===== src/rtl/imm_extend_pipe.sv =====
// Pipelined immediate extender: zero/sign/upper/branch widening of an IN_W-bit
// immediate, carried through DEPTH elastic valid/ready stages with flush.
module imm_extend_pipe #(
    parameter int unsigned IN_W  = 16,
    parameter int unsigned OUT_W = 32,
    parameter int unsigned DEPTH = 2
) (
    input  logic             clk,
    input  logic             reset,
    input  logic             in_valid,
    output logic             in_ready,
    input  logic [IN_W-1:0]  in_imm,
    input  logic [1:0]       in_mode,
    input  logic             flush,
    output logic             out_valid,
    input  logic             out_ready,
    output logic [OUT_W-1:0] out_imm
);

    localparam int unsigned EXT_W = OUT_W - IN_W;

    if (OUT_W < IN_W + 2 || DEPTH < 1 || DEPTH > 4) begin : g_param_check
        $error("imm_extend_pipe: illegal parameter combination");
    end

    logic [OUT_W-1:0] data [DEPTH];
    logic [DEPTH-1:0] valid;
    logic [DEPTH-1:0] adv;
    logic [OUT_W-1:0] sext;
    logic [OUT_W-1:0] ext;
    logic             accept;

    // Extension of the raw immediate according to the requested mode
    always_comb begin
        sext = {{EXT_W{in_imm[IN_W-1]}}, in_imm};
        case (in_mode)
            2'b00:   ext = {{EXT_W{1'b0}}, in_imm};
            2'b01:   ext = sext;
            2'b10:   ext = {in_imm, {EXT_W{1'b0}}};
            default: ext = {sext[OUT_W-3:0], 2'b00};
        endcase
    end

    // A stage may load when it, or any stage downstream of it, has a hole,
    // or when the output is being taken; this collapses bubbles.
    always_comb begin
        adv = '0;
        for (int unsigned k = 0; k < DEPTH; k++) begin
            adv[k] = out_ready;
            for (int unsigned j = k; j < DEPTH; j++) begin
                if (!valid[j]) begin
                    adv[k] = 1'b1;
                end
            end
        end
    end

    assign in_ready  = !reset && !flush && adv[0];
    assign accept    = in_valid && in_ready;
    assign out_valid = valid[DEPTH-1];
    assign out_imm   = data[DEPTH-1];

    always_ff @(posedge clk) begin
        if (reset) begin
            valid <= '0;
            for (int unsigned k = 0; k < DEPTH; k++) begin
                data[k] <= '0;
            end
        end else if (flush) begin
            valid <= '0;
        end else begin
            if (adv[0]) begin
                valid[0] <= accept;
                if (accept) begin
                    data[0] <= ext;
                end
            end
            for (int unsigned k = 1; k < DEPTH; k++) begin
                if (adv[k]) begin
                    valid[k] <= valid[k-1];
                    if (valid[k-1]) begin
                        data[k] <= data[k-1];
                    end
                end
            end
        end
    end

endmodule


===== config.mk =====
export PLATFORM = ihp-sg13g2
export DESIGN_NAME = imm_extend_pipe
export DESIGN_NICKNAME = d
export VERILOG_FILES = /design/src/rtl/imm_extend_pipe.sv
export SDC_FILE = /design/constraint.sdc
export NUM_CORES = 1
export LEC_CHECK = 0
export BUFFER_PORTS_ARGS = -buffer_cell sg13g2_buf_2
export CAP_MARGIN = 20
export CORE_ASPECT_RATIO = 0.5
export CORE_MARGIN = 20
export CORE_UTILIZATION = 54
export DETAILED_ROUTE_END_ITERATION = 10
export PLACE_DENSITY = 0.8
export SETUP_SLACK_MARGIN = 0.5
export SLEW_MARGIN = 30
export SYNTH_ARGS = -nofsm -noshare
export SYNTH_HDL_FRONTEND = slang
export SYNTH_SLANG_ARGS = --single-unit

===== constraint.sdc =====
create_clock -name clk -period 1.3 [get_ports clk]
set_clock_uncertainty 0.2 [all_clocks]
set_input_delay 0.26 -clock clk [delete_from_list [all_inputs] [get_ports clk]]
set_output_delay 0.26 -clock clk [all_outputs]
set_load 0.05 [all_outputs]

===== ihp-sg13g2_excerpts/config.mk =====
# Excerpt of ihp-sg13g2/config.mk
# The design's config.mk overrides what is set with ?=.
export DONT_USE_CELLS += \
sg13g2_lgcp_1 \
sg13g2_sighold \
sg13g2_slgcp_1 \
sg13g2_dfrbp_2
export IO_PLACER_V ?= Metal2
export IO_PLACER_H ?= Metal3
export CORE_MARGIN ?= 17.5
export PLACE_DENSITY ?= 0.65
export MIN_ROUTING_LAYER    ?= Metal2
export MAX_ROUTING_LAYER    ?= Metal5

===== ihp-sg13g2_excerpts/tech.lef =====
# Excerpt of ihp-sg13g2/lef/sg13g2_tech.lef
LAYER Metal2
  TYPE ROUTING ;
  DIRECTION VERTICAL ;
  PITCH 0.48 ;
  WIDTH 0.20 ;
END Metal2
LAYER Metal3
  TYPE ROUTING ;
  DIRECTION HORIZONTAL ;
  PITCH 0.42 ;
  WIDTH 0.20 ;
END Metal3
LAYER Metal4
  TYPE ROUTING ;
  DIRECTION VERTICAL ;
  PITCH 0.48 ;
  WIDTH 0.20 ;
END Metal4
LAYER Metal5
  TYPE ROUTING ;
  DIRECTION HORIZONTAL ;
  PITCH 0.42 ;
  WIDTH 0.20 ;
END Metal5
# Excerpt of ihp-sg13g2/lef/sg13g2_stdcell.lef
SITE CoreSite
  CLASS CORE ;
  SIZE 0.48 BY 3.78 ;
END CoreSite

===== ihp-sg13g2_excerpts/setRC.tcl =====
# Excerpt of ihp-sg13g2/setRC.tcl
# Resistance in kohm and capacitance in pF, per um of wire. Final timing uses extracted values instead.
set_layer_rc -layer Metal2 -resistance 2.53519E-03 -capacitance 1.69121E-04
set_layer_rc -layer Metal3 -resistance 1.54329E-03 -capacitance 1.82832E-04
set_layer_rc -layer Metal4 -resistance 6.31424E-04 -capacitance 1.66454E-04
set_layer_rc -layer Metal5 -resistance 6.84051E-04 -capacitance 8.57431E-05
set_wire_rc -signal -resistance 2.07259E-03 -capacitance 1.73072E-04
set_wire_rc -clock -resistance 2.48603E-03 -capacitance 1.44812E-04

===== ihp-sg13g2_excerpts/cells.lib =====
/* Excerpt of the cell library that the flow read, with its values unchanged. It holds, for a
   selection of cell families, the type with the most instances after synthesis (run 1). Some cells
   of the worst setup path after synthesis (run 1) are included. Some of that path's arcs have their
   delay table, in full. The other tables are samples, cut to their first index points. Everything
   else is left out. */
/* ihp-sg13g2/lib/sg13g2_stdcell_typ_1p20V_25C.lib */
library (sg13g2_stdcell_typ_1p20V_25C) {
  delay_model : table_lookup;
  capacitive_load_unit (1,pf);
  leakage_power_unit : "1pW";
  time_unit : "1ns";
  voltage_unit : "1V";
  input_threshold_pct_fall : 50;
  input_threshold_pct_rise : 50;
  nom_temperature : 25;
  nom_voltage : 1.2;
  output_threshold_pct_fall : 50;
  output_threshold_pct_rise : 50;
  slew_lower_threshold_pct_fall : 20;
  slew_lower_threshold_pct_rise : 20;
  slew_upper_threshold_pct_fall : 80;
  slew_upper_threshold_pct_rise : 80;
  operating_conditions (sg13g2_stdcell_typ_1p20V_25C) {
    process : 1;
    temperature : 25;
    voltage : 1.2;
  }
  power_lut_template (POWER_7x7ds1) {
    variable_1 : input_transition_time;
    variable_2 : total_output_net_capacitance;
  }
  lu_table_template (TIMING_DELAY_7x7ds1) {
    variable_1 : input_net_transition;
    variable_2 : total_output_net_capacitance;
  }
  power_lut_template (passive_POWER_7x1ds1) {
    variable_1 : input_transition_time;
  }
  cell (sg13g2_a22oi_1) {
    area : 10.8486;
    cell_leakage_power : 138.865;
    pin (Y) {
      direction : "output";
      function : "!((A1*A2)+(B1*B2))";
      internal_power () {
        related_pin : "B2";
        rise_power (POWER_7x7ds1) {
          index_1 ("0.0186, 0.0966, 0.174");
          index_2 ("0.001, 0.0234, 0.039");
          values ( \
            "0.00281697, 0.00308297, 0.00307013", \
            "0.0025287, 0.00283682, 0.00290259", \
            "0.00258575, 0.00281569, 0.0028064" \
          );
        }
      }
    }
    pin (A1) {
      direction : "input";
      capacitance : 0.00310361;
      rise_capacitance : 0.00308057;
      fall_capacitance : 0.00312665;
    }
    pin (A2) {
      direction : "input";
      capacitance : 0.00309569;
      rise_capacitance : 0.00314706;
      fall_capacitance : 0.00304433;
    }
    pin (B1) {
      direction : "input";
      capacitance : 0.00303787;
      rise_capacitance : 0.00317505;
      fall_capacitance : 0.0029007;
    }
    pin (B2) {
      direction : "input";
      capacitance : 0.00301539;
      rise_capacitance : 0.00307879;
      fall_capacitance : 0.002952;
    }
  }
  cell (sg13g2_buf_1) {
    area : 7.2576;
    cell_leakage_power : 110.317;
    pin (X) {
      direction : "output";
      function : "A";
    }
    pin (A) {
      direction : "input";
      capacitance : 0.00226339;
      rise_capacitance : 0.00229273;
      fall_capacitance : 0.00223405;
    }
  }
  cell (sg13g2_dfrbpq_1) {
    area : 48.9888;
    cell_leakage_power : 510.516;
    pin (Q) {
      direction : "output";
      function : "IQ";
      timing () {
        related_pin : "CLK";
        timing_sense : non_unate;
        timing_type : rising_edge;
        cell_rise (TIMING_DELAY_7x7ds1) {
          index_1 ("0.0186, 0.0966, 0.174, 0.3294, 0.6408, 1.263, 2.5074");
          index_2 ("0.001, 0.0234, 0.039, 0.0648, 0.108, 0.18, 0.3");
          values ( \
            "0.156312, 0.221556, 0.264872, 0.336742, 0.456284, 0.655461, 0.98727", \
            "0.193883, 0.259702, 0.303134, 0.374646, 0.494267, 0.693571, 1.02603", \
            "0.219552, 0.28525, 0.328671, 0.400172, 0.519756, 0.718981, 1.05283", \
            "0.258003, 0.323679, 0.367198, 0.438686, 0.558207, 0.75734, 1.0894", \
            "0.313349, 0.378983, 0.422406, 0.494019, 0.613563, 0.812697, 1.14462", \
            "0.389671, 0.455303, 0.498808, 0.570266, 0.689911, 0.889149, 1.22102", \
            "0.492522, 0.55849, 0.601935, 0.673454, 0.793027, 0.992345, 1.32417" \
          );
        }
      }
    }
    pin (CLK) {
      direction : "input";
      capacitance : 0.00276968;
      rise_capacitance : 0.00296935;
      fall_capacitance : 0.00253673;
      internal_power () {
        rise_power (passive_POWER_7x1ds1) {
          index_1 ("0.0186, 0.0966");
          values ( \
            "0.0110468, 0.0106605" \
          );
        }
      }
    }
    pin (D) {
      direction : "input";
      capacitance : 0.00141962;
      rise_capacitance : 0.00140953;
      fall_capacitance : 0.00142972;
    }
    pin (RESET_B) {
      direction : "input";
      capacitance : 0.00508666;
      rise_capacitance : 0.00509659;
      fall_capacitance : 0.00507838;
    }
    ff (IQ,IQN) {
      clear : "RESET_B'";
      clocked_on : "CLK";
      next_state : "D";
    }
  }
  cell (sg13g2_inv_1) {
    area : 5.4432;
    cell_leakage_power : 63.0032;
    pin (Y) {
      direction : "output";
      function : "!(A)";
    }
    pin (A) {
      direction : "input";
      capacitance : 0.00286745;
      rise_capacitance : 0.0029192;
      fall_capacitance : 0.00281571;
    }
  }
  cell (sg13g2_nand2_1) {
    area : 7.2576;
    cell_leakage_power : 81.2456;
    pin (Y) {
      direction : "output";
      function : "!(A*B)";
    }
    pin (A) {
      direction : "input";
      capacitance : 0.00288593;
      rise_capacitance : 0.00292764;
      fall_capacitance : 0.00284422;
    }
    pin (B) {
      direction : "input";
      capacitance : 0.00297812;
      rise_capacitance : 0.00309603;
      fall_capacitance : 0.0028602;
    }
  }
  cell (sg13g2_o21ai_1) {
    area : 9.072;
    pin (Y) {
      direction : "output";
      function : "!((A1+A2)*B1)";
      timing () {
        related_pin : "A1";
        timing_sense : negative_unate;
        timing_type : combinational;
        cell_fall (TIMING_DELAY_7x7ds1) {
          index_1 ("0.0186, 0.0966, 0.174, 0.3294, 0.6408, 1.263, 2.5074");
          index_2 ("0.001, 0.0234, 0.039, 0.0648, 0.108, 0.18, 0.3");
          values ( \
            "0.0463427, 0.141384, 0.206096, 0.312835, 0.491527, 0.788969, 1.28459", \
            "0.0732122, 0.176555, 0.241735, 0.348663, 0.527427, 0.824863, 1.32033", \
            "0.089886, 0.206298, 0.274053, 0.382101, 0.560917, 0.858647, 1.35448", \
            "0.11147, 0.254549, 0.329951, 0.444608, 0.626838, 0.925009, 1.42063", \
            "0.137592, 0.328458, 0.419869, 0.550991, 0.749079, 1.05726, 1.55546", \
            "0.166737, 0.433131, 0.552685, 0.716619, 0.949946, 1.29328, 1.81636", \
            "0.199399, 0.565233, 0.732938, 0.954609, 1.25187, 1.66783, 2.264" \
          );
        }
      }
    }
    pin (A1) {
      direction : "input";
      capacitance : 0.00337155;
      rise_capacitance : 0.00346418;
      fall_capacitance : 0.00327892;
    }
    pin (A2) {
      direction : "input";
      capacitance : 0.0033406;
      rise_capacitance : 0.00352754;
      fall_capacitance : 0.00315366;
    }
    pin (B1) {
      direction : "input";
      capacitance : 0.00320963;
      rise_capacitance : 0.00329962;
      fall_capacitance : 0.00311964;
    }
  }
}

== Cells and area after synthesis (run 1), for the excerpt's cell types ==
{| class="wikitable"
|+ Cells by type
! cell type !! count !! total area (um^2)
|-
| dfrbpq_1 || 66 || 3233.3
|-
| a22oi_1 || 44 || 477.3
|-
| buf_1 || 37 || 268.5
|-
| inv_1 || 34 || 185.1
|-
| nand2_1 || 33 || 239.5
|-
| o21ai_1 || 31 || 281.2
|-
| other types (17) || 57 || 596.9
|-
| total || 302 || 5281.9
|}

== Cell delays on the worst setup path before layout (run 1) ==
Ideal clock, no wire load.

* Path type: reg-to-reg
* Launch clock arrival: 0.0000 ns

{| class="wikitable"
|+ Arc by arc
! cell type !! timing arc !! transitions !! input transition (ns) !! load capacitance (pF) !! arc delay (ns)
|-
| dfrbpq_1 || CLK to Q || rise to rise || 0.0000 || 0.0562 || 0.3039
|-
| nand3b_1 || C to Y || rise to fall || 0.2348 || 0.0142 || 0.2048
|-
| and2_1 || A to X || fall to fall || 0.1564 || 0.0529 || 0.2307
|-
| nand2_1 || B to Y || fall to rise || 0.1687 || 0.0092 || 0.1018
|-
| buf_2 || A to X || rise to rise || 0.0776 || 0.0346 || 0.1365
|-
| o21ai_1 || A1 to Y || rise to fall || 0.0814 || 0.0014 || 0.0699
|}

* Data arrival time: 1.0476 ns
* Required time: 0.9766 ns
* Path slack: -0.0710 ns

==> impl_metrics.yaml, run 1 <==
outcome:
  status: "finished with violations"
  violations: "fanout limit, setup timing"
finish:
  final_cell_mix: "66 x tiehi, 56 x buf_8, 54 x buf_1, 47 x inv_1, 44 x a22oi_1"
  layout.nets: 505
  n_fill_cell: 129
  final_layout_size_suffix_gt1_share_pct: 37.2
  area_delta_synth_final_pct: 60.6
  antenna-diode-count: 0
  stdcell_count: 495
  fin_util_pct: 94.5
  final_common_cell: "tiehi"
synth:
  netlist_instances: 302
  synth_warnings: 1
  synth_xor_area_share_pct: 0
  synth_seq_cells: 66
  syn-cell-area_mm2: 0.00528
  ys_types: 23
  yosysSeqAreaShare_pct: 61.2
  synth_comb_area_leader: "compound AO/OA/AOI/OAI gates"
  syn_avg_cell_area_um2: 17.5
  synth-compound-area-share_pct: 18.4
  synthSimpleGateAreaFrac_pct: 8.45
  muxShareOfSynthArea_pct: 0
global_routing:
  first_global_vias: 2835
  grt-ovfl-total: 0
  antenna_found_initial: 0
  grt_start_max_net_pins: 17
  grt_pass1_wl_mm: 20.8
  grt_usage_pct: 9.62
worst_setup_path:
  worstPathRequired_ns: 1.22
  r2r_start: "valid[1]"
  worst-path-buf-inv: 3
  path_class: "flip-flop to flip-flop"
  reg2reg_depth: 7
  ff2ff_setup_slack_ns: -0.06
  path_cells: "nand3b_1 -> buf_2 -> a21oi_2 -> buf_8 -> buf_16 -> nand2_2 -> o21ai_1"
  crit_path_max_fanout: 6
  cp.arrival_ns: 1.28
  critPathTopFamily: "buffers and inverters"
  r2r-end: "data[0][17]"
  setup.worst_path.end_class: "flip-flop"
  worstSetupStartpoint: "valid[1]"
  crit_path_max_incr_delay_ns: 0.19
  cpMaxStageDelayCell: "dfrbpq_2"
  start_kind: "flip-flop"
route:
  highest_layer: "Metal4"
  dr.pass1.iters: 4
  viasPerCell: 6.67
  drtIter0Drc: 393
  drc: 0
  routed_wl_mm: 18.3
  dr_wl_metal4_mm: 2.80
  route.metal3.wl_mm: 7.03
  wl_per_cell_um: 37.1
  num_vias: 3303
  routedLengthmetal2_mm: 8.51
  postRouteAntennaNets: 0
timing:
  timing.hold.ws_ns: 0.0114
  setup_violations: 9
  setup_ws_ns: -0.0585
  tightestPinTransition_ns: 0.219
  fin_crit_ns: 1.36
  timing.final.max_slew_violations: 0
  drv_fanout: 1
  final-hold-violation-count: 0
  rsz0062_at_grt: "yes"
  slew_headroom_pct: 91.3
  finalCritPeriodShare_pct: 105
  finalSetupTns_ns: -0.216
  fmaxAchievable_ghz: 0.736
placed_design:
  gp_congestion: 0.479
  place_inst: 407
  dp_hpwl_mm: 7.98
  io_buffers: 56
floorplan:
  die_w_um: 180
  core_area_mm2: 0.00898
  num_tap_cells: 0
  floorplan.initialDensity_pct: 58.9
  dieArea_mm2: 0.0198
  io_pins: 57
  die_y_um: 110
  fp-row-count: 17
run:
  max-cap-violations: 0
clock_network:
  clkLatencyLatePin_ns: 0.29
  htreeDepth: 4
  cts_tree: "done"
  cts_sinks: 66
  cts_buffer_depth: 2
  cts_made_buffers: 17
  clkTransAtPathRegs_ns: 0.03
  root_buffer: "buf_8"
hold_path:
  min_delay_path_depth: 3
  hold_class: "input port to flip-flop"
  whs_endpoint: "valid[1]"
  min_from: "flush"
power_and_ir_drop:
  power_density_mw_per_mm2: 699
  finalPower_mw: 5.93
  p_leak_nw: 153
  ir_worst_vdd_mv: 15.9
[kinds of logic (layout without fill, tap and decap cells)]
logic type,count (synthesis),count (layout)
buffers and inverters,84,212
flip-flops,66,66
AND/OR/NAND/NOR,54,54
other,1,66
AO/OA/AOI/OAI,97,97
[final cells by class]
| type | instances | area (µm²) | area share (%) |
|---|---|---|---|
| Sequential cell | 66 | 3290 | 38.8 |
| Timing Repair Buffer | 146 | 2130 | 25.1 |
| Multi-Input combinational cell | 151 | 1570 | 18.5 |
| Clock buffer | 18 | 757 | 8.92 |
| Tie cell | 66 | 479 | 5.64 |
| Inverter | 34 | 187 | 2.20 |
| Clock inverter | 14 | 76.2 | 0.898 |
[metal layers]
metal / global-route usage [%] / vias to the layer above
Metal5: 0 / -
Metal1: - / 1355
Metal4: 0.542 / 0
Metal3: 13.7 / 361
Metal2: 25.6 / 1587
[registers in the layout, summed over array words and instances, names as in the netlist]
name / flops
data: 64
valid: 2
[stage by stage]
| stage | setup slack (ns) | instance area (µm²) |
|---|---|---|
| 2_1_floorplan | 0.118 | 5970 |
| 3_3_place_gp | 0.0370 | 6230 |
| 3_5_place_dp | -0.0156 | 6230 |
| 4_1_cts | 0.0394 | 7990 |
| 5_1_grt | -0.127 | 8490 |
| 6_report | -0.0585 | 8490 |
[worst reg2reg max path: cells and delay by family (launching register included)]
| family | cells | stage delay [ns] |
|---|---|---|
| AND/OR/NAND/NOR | 2 | 0.20 |
| flip-flops | 1 | 0.19 |
| buffers and inverters | 3 | 0.34 |
| AO/OA/AOI/OAI | 2 | 0.25 |
[power breakdown]
part	switching (mW)	total, mW	internal, mW
Combinational	0.214	0.373	0.159
Sequential	0.0255	2.84	2.81
Clock	0.838	2.72	1.88
[Yosys cell counts]
master | count | area share [%]
nor2_1 | 1 | 0.14
buf_4 | 1 | 0.27
o21ai_1 | 31 | 5.3
a21oi_2 | 1 | 0.27
nor2b_1 | 3 | 0.52
inv_1 | 34 | 3.5
a22oi_1 | 44 | 9.0
nand2b_1 | 3 | 0.52
buf_2 | 9 | 1.5
a21oi_1 | 18 | 3.1
nand2_1 | 33 | 4.5
nor3_1 | 2 | 0.34
nand3b_1 | 1 | 0.24
and3_1 | 3 | 0.72
buf_1 | 37 | 5.1
nand3_1 | 1 | 0.17
buf_8 | 3 | 1.3
a21o_1 | 3 | 0.72
and2_1 | 5 | 0.86
nor2b_2 | 1 | 0.24
tiehi | 1 | 0.14
or2_1 | 1 | 0.17
dfrbpq_1 | 66 | 61
[how the worst max path moves through the flow]
stage	slack [ns]	depth (start not counted)	to
global placement	0.04	6	data[0][29]
detailed placement	-0.02	7	data[0][4]
floorplan	0.12	5	data[0][12]
finish	-0.06	7	data[0][17]
global route	-0.13	8	data[0][51]
CTS	0.04	3	in_ready
[repair_timing]
| item | in CTS | in global routing |
|---|---|---|
| gates resized for setup | 116 | 60 |
| pin swaps | 10 | 12 |
| hold endpoints to repair | 5 | 2 |
| setup buffers | 34 | 22 |
| setup endpoints to repair | 99 | 100 |
Note: power is estimated with default switching activity, not from simulation.
==> inputs of run 2 (changes only) <==
--- a/config.mk
+++ b/config.mk
@@ -5,13 +5,14 @@
 export SDC_FILE = /design/constraint.sdc
 export NUM_CORES = 1
 export LEC_CHECK = 0
-export BUFFER_PORTS_ARGS = -buffer_cell sg13g2_buf_2
 export CAP_MARGIN = 20
 export CORE_ASPECT_RATIO = 0.5
 export CORE_MARGIN = 20
 export CORE_UTILIZATION = 54
 export DETAILED_ROUTE_END_ITERATION = 10
-export PLACE_DENSITY = 0.8
+export DONT_BUFFER_PORTS = 1
+export PLACE_DENSITY = 0.73
+export REMOVE_ABC_BUFFERS = 1
 export SETUP_SLACK_MARGIN = 0.5
 export SLEW_MARGIN = 30
 export SYNTH_ARGS = -nofsm -noshare
==> run 2 against run 1 <==
Compared with the run above:
- the flow finishes with violations (hold timing, fanout limit)
- routed wire length is 37% lower
- critical path depth is 4 lower
- final area is 14% lower
- worst setup slack better by 0.10 ns
- largest cell class unchanged
==> impl_metrics.yaml, run 2 (synthesis results as in run 1) <==
timing:
  timing.hold.ws_ns: -0.114
  finalCritPeriodShare_pct: 96.5
  final-hold-violation-count: 32
  setup_violations: 0
  drv_fanout: 1
  fin_crit_ns: 1.25
  tightestPinTransition_ns: 0.240
  timing.final.max_slew_violations: 0
  fmaxAchievable_ghz: 0.797
  rsz0062_at_grt: "yes"
  finalSetupTns_ns: 0
  setup_ws_ns: 0.0454
  slew_headroom_pct: 90.4
clock_network:
  root_buffer: "buf_8"
  clkLatencyLatePin_ns: 0.29
  cts_made_buffers: 17
  htreeDepth: 4
  cts_tree: "done"
  cts_buffer_depth: 2
  clkTransAtPathRegs_ns: 0.03
  cts_sinks: 66
power_and_ir_drop:
  ir_worst_vdd_mv: 11.5
  p_switching_uw: 931
  seq_power_share_pct: 49.4
  sw_frac_of_total_pct: 16.2
  finalPower_mw: 5.75
  power_frac_clock_pct: 45.7
  p_leak_nw: 181
  power_density_mw_per_mm2: 784
  p_comb_share_pct: 4.9
  p_int_mw: 4.82
worst_setup_path:
  crit_path_max_incr_delay_ns: 0.19
  cp.arrival_ns: 0.79
  worstSetupStartpoint: "valid[0]"
  ff2ff_setup_slack_ns: 0.07
  worstPathRequired_ns: 0.84
  r2r-end: "data[0][37]"
  crit_path_max_fanout: 2
  path_class: "flip-flop to primary output"
  r2r_start: "valid[0]"
  cpMaxStageDelayCell: "dfrbpq_2"
  setup.worst_path.end_class: "primary output"
  worst-path-buf-inv: 1
  reg2reg_depth: 8
  start_kind: "flip-flop"
  path_cells: "nand3b_1 -> and2_2 -> buf_8"
  critPathTopFamily: "simple AND/OR/NAND/NOR gates"
  cp_num_cells: 3
  endpoint: "in_ready"
route:
  num_vias: 2386
  drc: 0
  wl_per_cell_um: 28.6
  dr_wl_metal4_um: 709
  dr.pass1.iters: 4
  routed_wl_mm: 11.6
  postRouteAntennaNets: 0
  routedLengthmetal2_mm: 6.05
  route.metal3.wl_mm: 4.85
  viasPerCell: 5.88
  drtIter0Drc: 179
hold_path:
  hold_class: "input port to flip-flop"
global_routing:
  grt_start_max_net_pins: 17
  first_global_vias: 2348
  antenna_found_initial: 0
  grt_usage_pct: 7.55
  grt-ovfl-total: 0
  grt_pass1_wl_mm: 16.4
finish:
  antenna-diode-count: 0
  final_layout_size_suffix_gt1_share_pct: 32.3
  stdcell_count: 406
  reg_top3: "data: 64 flops, valid: 2 flops"
  area_delta_synth_final_pct: 38.9
  final_cell_mix: "66 x tiehi, 48 x inv_1, 44 x a22oi_1, 33 x dfrbpq_1, 33 x dfrbpq_2"
  fin_util_pct: 81.7
  layout.nets: 417
  finalInstanceArea_mm2: 0.00734
  largest_register_ffs: 64
  final_common_cell: "tiehi"
  regMostFlops: "data"
placed_design:
  gp_congestion: 0.535
  place_area_mm2: 0.00570
  dp_hpwl_mm: 7.35
  io_buffers: 0
  place_inst: 349
  place_ws_ns: -0.0136
floorplan:
  dieArea_mm2: 0.0198
  core_area_mm2: 0.00898
  fp-row-count: 17
  num_tap_cells: 0
  io_pins: 57
  floorplan.initialDensity_pct: 58.9
  die_w_um: 180
  die_y_um: 110
outcome:
  status: "finished with violations"
  violations: "hold timing, fanout limit"
run:
  max-cap-violations: 0
[run 2: cell types whose count changed in the layout (fill, tap and decap cells not counted), sizes merged]
| cell | delta |
|---|---|
| dlygate4sd3 | +1 |
| buf | -90 |
[run 2: final cells by class]
class | instances | area, µm²
clock buffer | 17 | 749
tie | 66 | 479
sequential | 66 | 3290
clock inverter | 14 | 76.2
inverter | 34 | 185
fill | 284 | 1640
multi-input combinational | 151 | 1570
timing repair buffer | 58 | 989
[run 2: how the worst min path moves through the flow]
stage / from / endpoint / slack [ns] / cells after the start
final: in_imm[1] / data[0][1] / -0.11 / 2
after global routing: in_imm[1] / data[0][1] / -0.13 / 2
after CTS: in_imm[1] / data[0][1] / -0.12 / 2
after detailed placement: data[0][10] / data[0][10] / 0.08 / 2
after global placement: data[0][21] / data[0][21] / 0.08 / 2
after floorplan: data[0][1] / data[0][1] / 0.06 / 2
[run 2: repair_timing]
action / CTS / global route
setup endpoints to repair: 99 / 100
hold endpoints to repair: 33 / 33
pin swaps: 7 / 10
setup buffers: 17 / 8
gates resized for setup: 104 / 20
[run 2: power groups by stage]
stage / registers, mW / logic, mW / clock network, mW
after floorplan: 2.85 / 0.0991 / 0
after global placement: 2.85 / 0.158 / 0
after detailed placement: 2.85 / 0.162 / 0
after CTS: 2.84 / 0.229 / 2.65
after global routing: 2.84 / 0.302 / 2.76
final: 2.84 / 0.282 / 2.63
[run 2: layer usage]
layer / share of wire (%) / GRT usage [%] / vias to the layer above
Metal3: 42 / 11.7 / 113
Metal5: 0 / 0 / -
Metal4: 6.1 / 0 / 0
Metal1: - / - / 1175
Metal2: 52 / 19.2 / 1098
==> inputs of run 3 (changes only) <==
--- a/config.mk
+++ b/config.mk
@@ -6,7 +6,7 @@
 export NUM_CORES = 1
 export LEC_CHECK = 0
 export CAP_MARGIN = 20
-export CORE_ASPECT_RATIO = 0.5
+export CORE_ASPECT_RATIO = 0.7
 export CORE_MARGIN = 20
 export CORE_UTILIZATION = 54
 export DETAILED_ROUTE_END_ITERATION = 10
@@ -18,3 +18,4 @@
 export SYNTH_ARGS = -nofsm -noshare
 export SYNTH_HDL_FRONTEND = slang
 export SYNTH_SLANG_ARGS = --single-unit
+export TNS_END_PERCENT = 5
==> run 3 against run 2 <==
Compared with the run above:
- the flow finishes with violations (hold timing, fanout limit, setup timing)
- sequential cell count did not move
- power down 19%
- final cell count down 1.2%
- routed wire length shrank 15%
- critical endpoint unchanged
- combinational power is 9.2% lower
- utilization down 8.5 points
- final area shrank 6.8%
==> impl_metrics.yaml, run 3 (synthesis results as in run 1) <==
timing:
  fmaxAchievable_ghz: 0.749
  timing.hold.ws_ns: -0.117
  tightestPinTransition_ns: 0.240
  rsz0062_at_grt: "yes"
  fin_crit_ns: 1.34
  setup_violations: 1
  finalCritPeriodShare_pct: 103
  timing.final.max_slew_violations: 0
  setup_ws_ns: -0.0352
  slew_headroom_pct: 90.4
  final-hold-violation-count: 20
  drv_fanout: 1
floorplan:
  fp-row-count: 21
  core_area_mm2: 0.00934
  dieArea_mm2: 0.0194
  die_y_um: 123
  floorplan.initialDensity_pct: 56.6
  io_pins: 57
  die_w_um: 158
  num_tap_cells: 0
worst_setup_path:
  crit_path_max_incr_delay_ns: 0.19
  crit_path_max_fanout: 2
  start_kind: "flip-flop"
  path_cells: "nand3b_1 -> and2_2 -> buf_8"
  setup.worst_path.end_class: "primary output"
  path_class: "flip-flop to primary output"
  cpMaxStageDelayCell: "dfrbpq_2"
  worst-path-buf-inv: 1
  worstPathRequired_ns: 0.84
  critPathTopFamily: "simple AND/OR/NAND/NOR gates"
  cp.arrival_ns: 0.88
route:
  num_vias: 2150
  routed_wl_mm: 9.86
  postRouteAntennaNets: 0
  highest_layer: "Metal4"
  drtIter0Drc: 125
  dr.pass1.iters: 4
  drc: 0
  wl_per_cell_um: 24.6
  route.metal3.wl_mm: 4.31
  dr_wl_metal4_um: 224
  viasPerCell: 5.36
  routedLengthmetal2_mm: 5.33
outcome:
  status: "finished with violations"
  violations: "hold timing, fanout limit, setup timing"
global_routing:
  grt_usage_pct: 6.85
  first_global_vias: 2252
  grt-ovfl-total: 0
  grt_start_max_net_pins: 17
  antenna_found_initial: 0
  grt_pass1_wl_mm: 14.6
placed_design:
  gp_congestion: 0.518
  place_inst: 348
  dp_hpwl_mm: 6.83
  place_area_mm2: 0.00565
  io_buffers: 0
power_and_ir_drop:
  power_density_mw_per_mm2: 678
  finalPower_mw: 4.64
  ir_worst_vdd_mv: 6.20
  sw_frac_of_total_pct: 16.1
  seq_power_share_pct: 61.1
  p_int_mw: 3.89
  p_leak_nw: 214
  p_comb_share_pct: 5.5
  power_frac_clock_pct: 33.3
  p_switching_uw: 744
run:
  max-cap-violations: 0
finish:
  finalInstanceArea_mm2: 0.00684
  final_layout_size_suffix_gt1_share_pct: 25.9
  final_common_cell: "tiehi"
  largest_register_ffs: 64
  regMostFlops: "data"
  reg_top3: "data: 64 flops, valid: 2 flops"
  stdcell_count: 401
  layout.nets: 412
  antenna-diode-count: 0
  area_delta_synth_final_pct: 29.4
  final_cell_mix: "66 x tiehi, 48 x inv_1, 44 x a22oi_1, 34 x dfrbpq_1, 32 x dfrbpq_2"
clock_network:
  ctsHoldBuffers: 16
  cts_sinks: 66
  clkLatencyLatePin_ns: 0.33
  cts_made_buffers: 17
  cts_tree: "done"
  htreeDepth: 4
  root_buffer: "buf_4"
  cts_buffer_depth: 2
  clkTransAtPathRegs_ns: 0.03
hold_path:
  hold_class: "input port to flip-flop"
==> run 3: cell types whose count changed in the layout (fill, tap and decap cells not counted), moves of 3 or more <==
| cell | previous run | this run |
|---|---|---|
| buf_1 | 16 | 11 |
| buf_16 | 20 | 3 |
| buf_2 | 13 | 7 |
| buf_4 | 1 | 4 |
| buf_8 | 24 | 29 |
| dlygate4sd3_1 | 1 | 16 |
| nand2_1 | 2 | 12 |
| nand2_2 | 31 | 21 |
==> run 3: per-layer routing <==
layer	track usage [%]	up-vias
Metal5	0	-
Metal4	0	0
Metal3	11.4	39
Metal2	16.4	945
Metal1	-	1166
==> run 3: what timing repair did <==
item                                   in CTS  in global routing
setup endpoints to repair                  99                100
setup buffers                               4                  2
resized for setup                           7                 88
pin swaps                                   1                 18
endpoints found under the hold margin      34                 23
==> run 3: worst paths after layout <==
| check | start | endpoint | slack, ns | depth (start not counted) |
|---|---|---|---|---|
| setup / recovery | valid[1] | in_ready | -0.04 | 3 |
| hold / removal | in_mode[0] | data[0][16] | -0.12 | 2 |
| setup reg to reg | valid[1] | data[0][21] | 0.06 | 8 |
| hold reg to reg | data[0][27] | data[0][27] | 0.09 | 2 |
==> run 3: per-stage QoR <==
step	TNS (ns)	utilization (%)	setup slack, ns
final	-0.0352	73.2	-0.0352
after global routing	-0.0794	73.2	-0.0794
after CTS	0	68.9	0.00701
after detailed placement	0	60.5	0.0233
after global placement	0	60.5	0.0805
after floorplan	-24.11	-	-0.411
==> run 3: worst reg2reg max path, stage by stage, from the launching register on <==
cell and delay (ns):
dfrbpq_2 0.19, nand3b_1 0.13, buf_1 0.10, buf_2 0.08, a21oi_2 0.11, buf_8 0.12
buf_16 0.08, nand2_1 0.06, o21ai_1 0.04
==> run 3: final cells by class <==
type | count | area [µm²]
sequential | 66 | 3290
fill | 379 | 2500
multi-input combinational | 151 | 1520
timing repair buffer | 53 | 891
tie | 66 | 479
clock buffer | 17 | 392
inverter | 34 | 185
clock inverter | 14 | 76.2
==> run 3: power by group through the flow <==
stage	logic [mW]	clock network, mW	registers, mW
after floorplan	0.0991	0	2.85
after global placement	0.154	0	2.85
after detailed placement	0.157	0	2.85
after CTS	0.203	1.58	2.83
after global routing	0.278	1.66	2.84
final	0.256	1.55	2.83
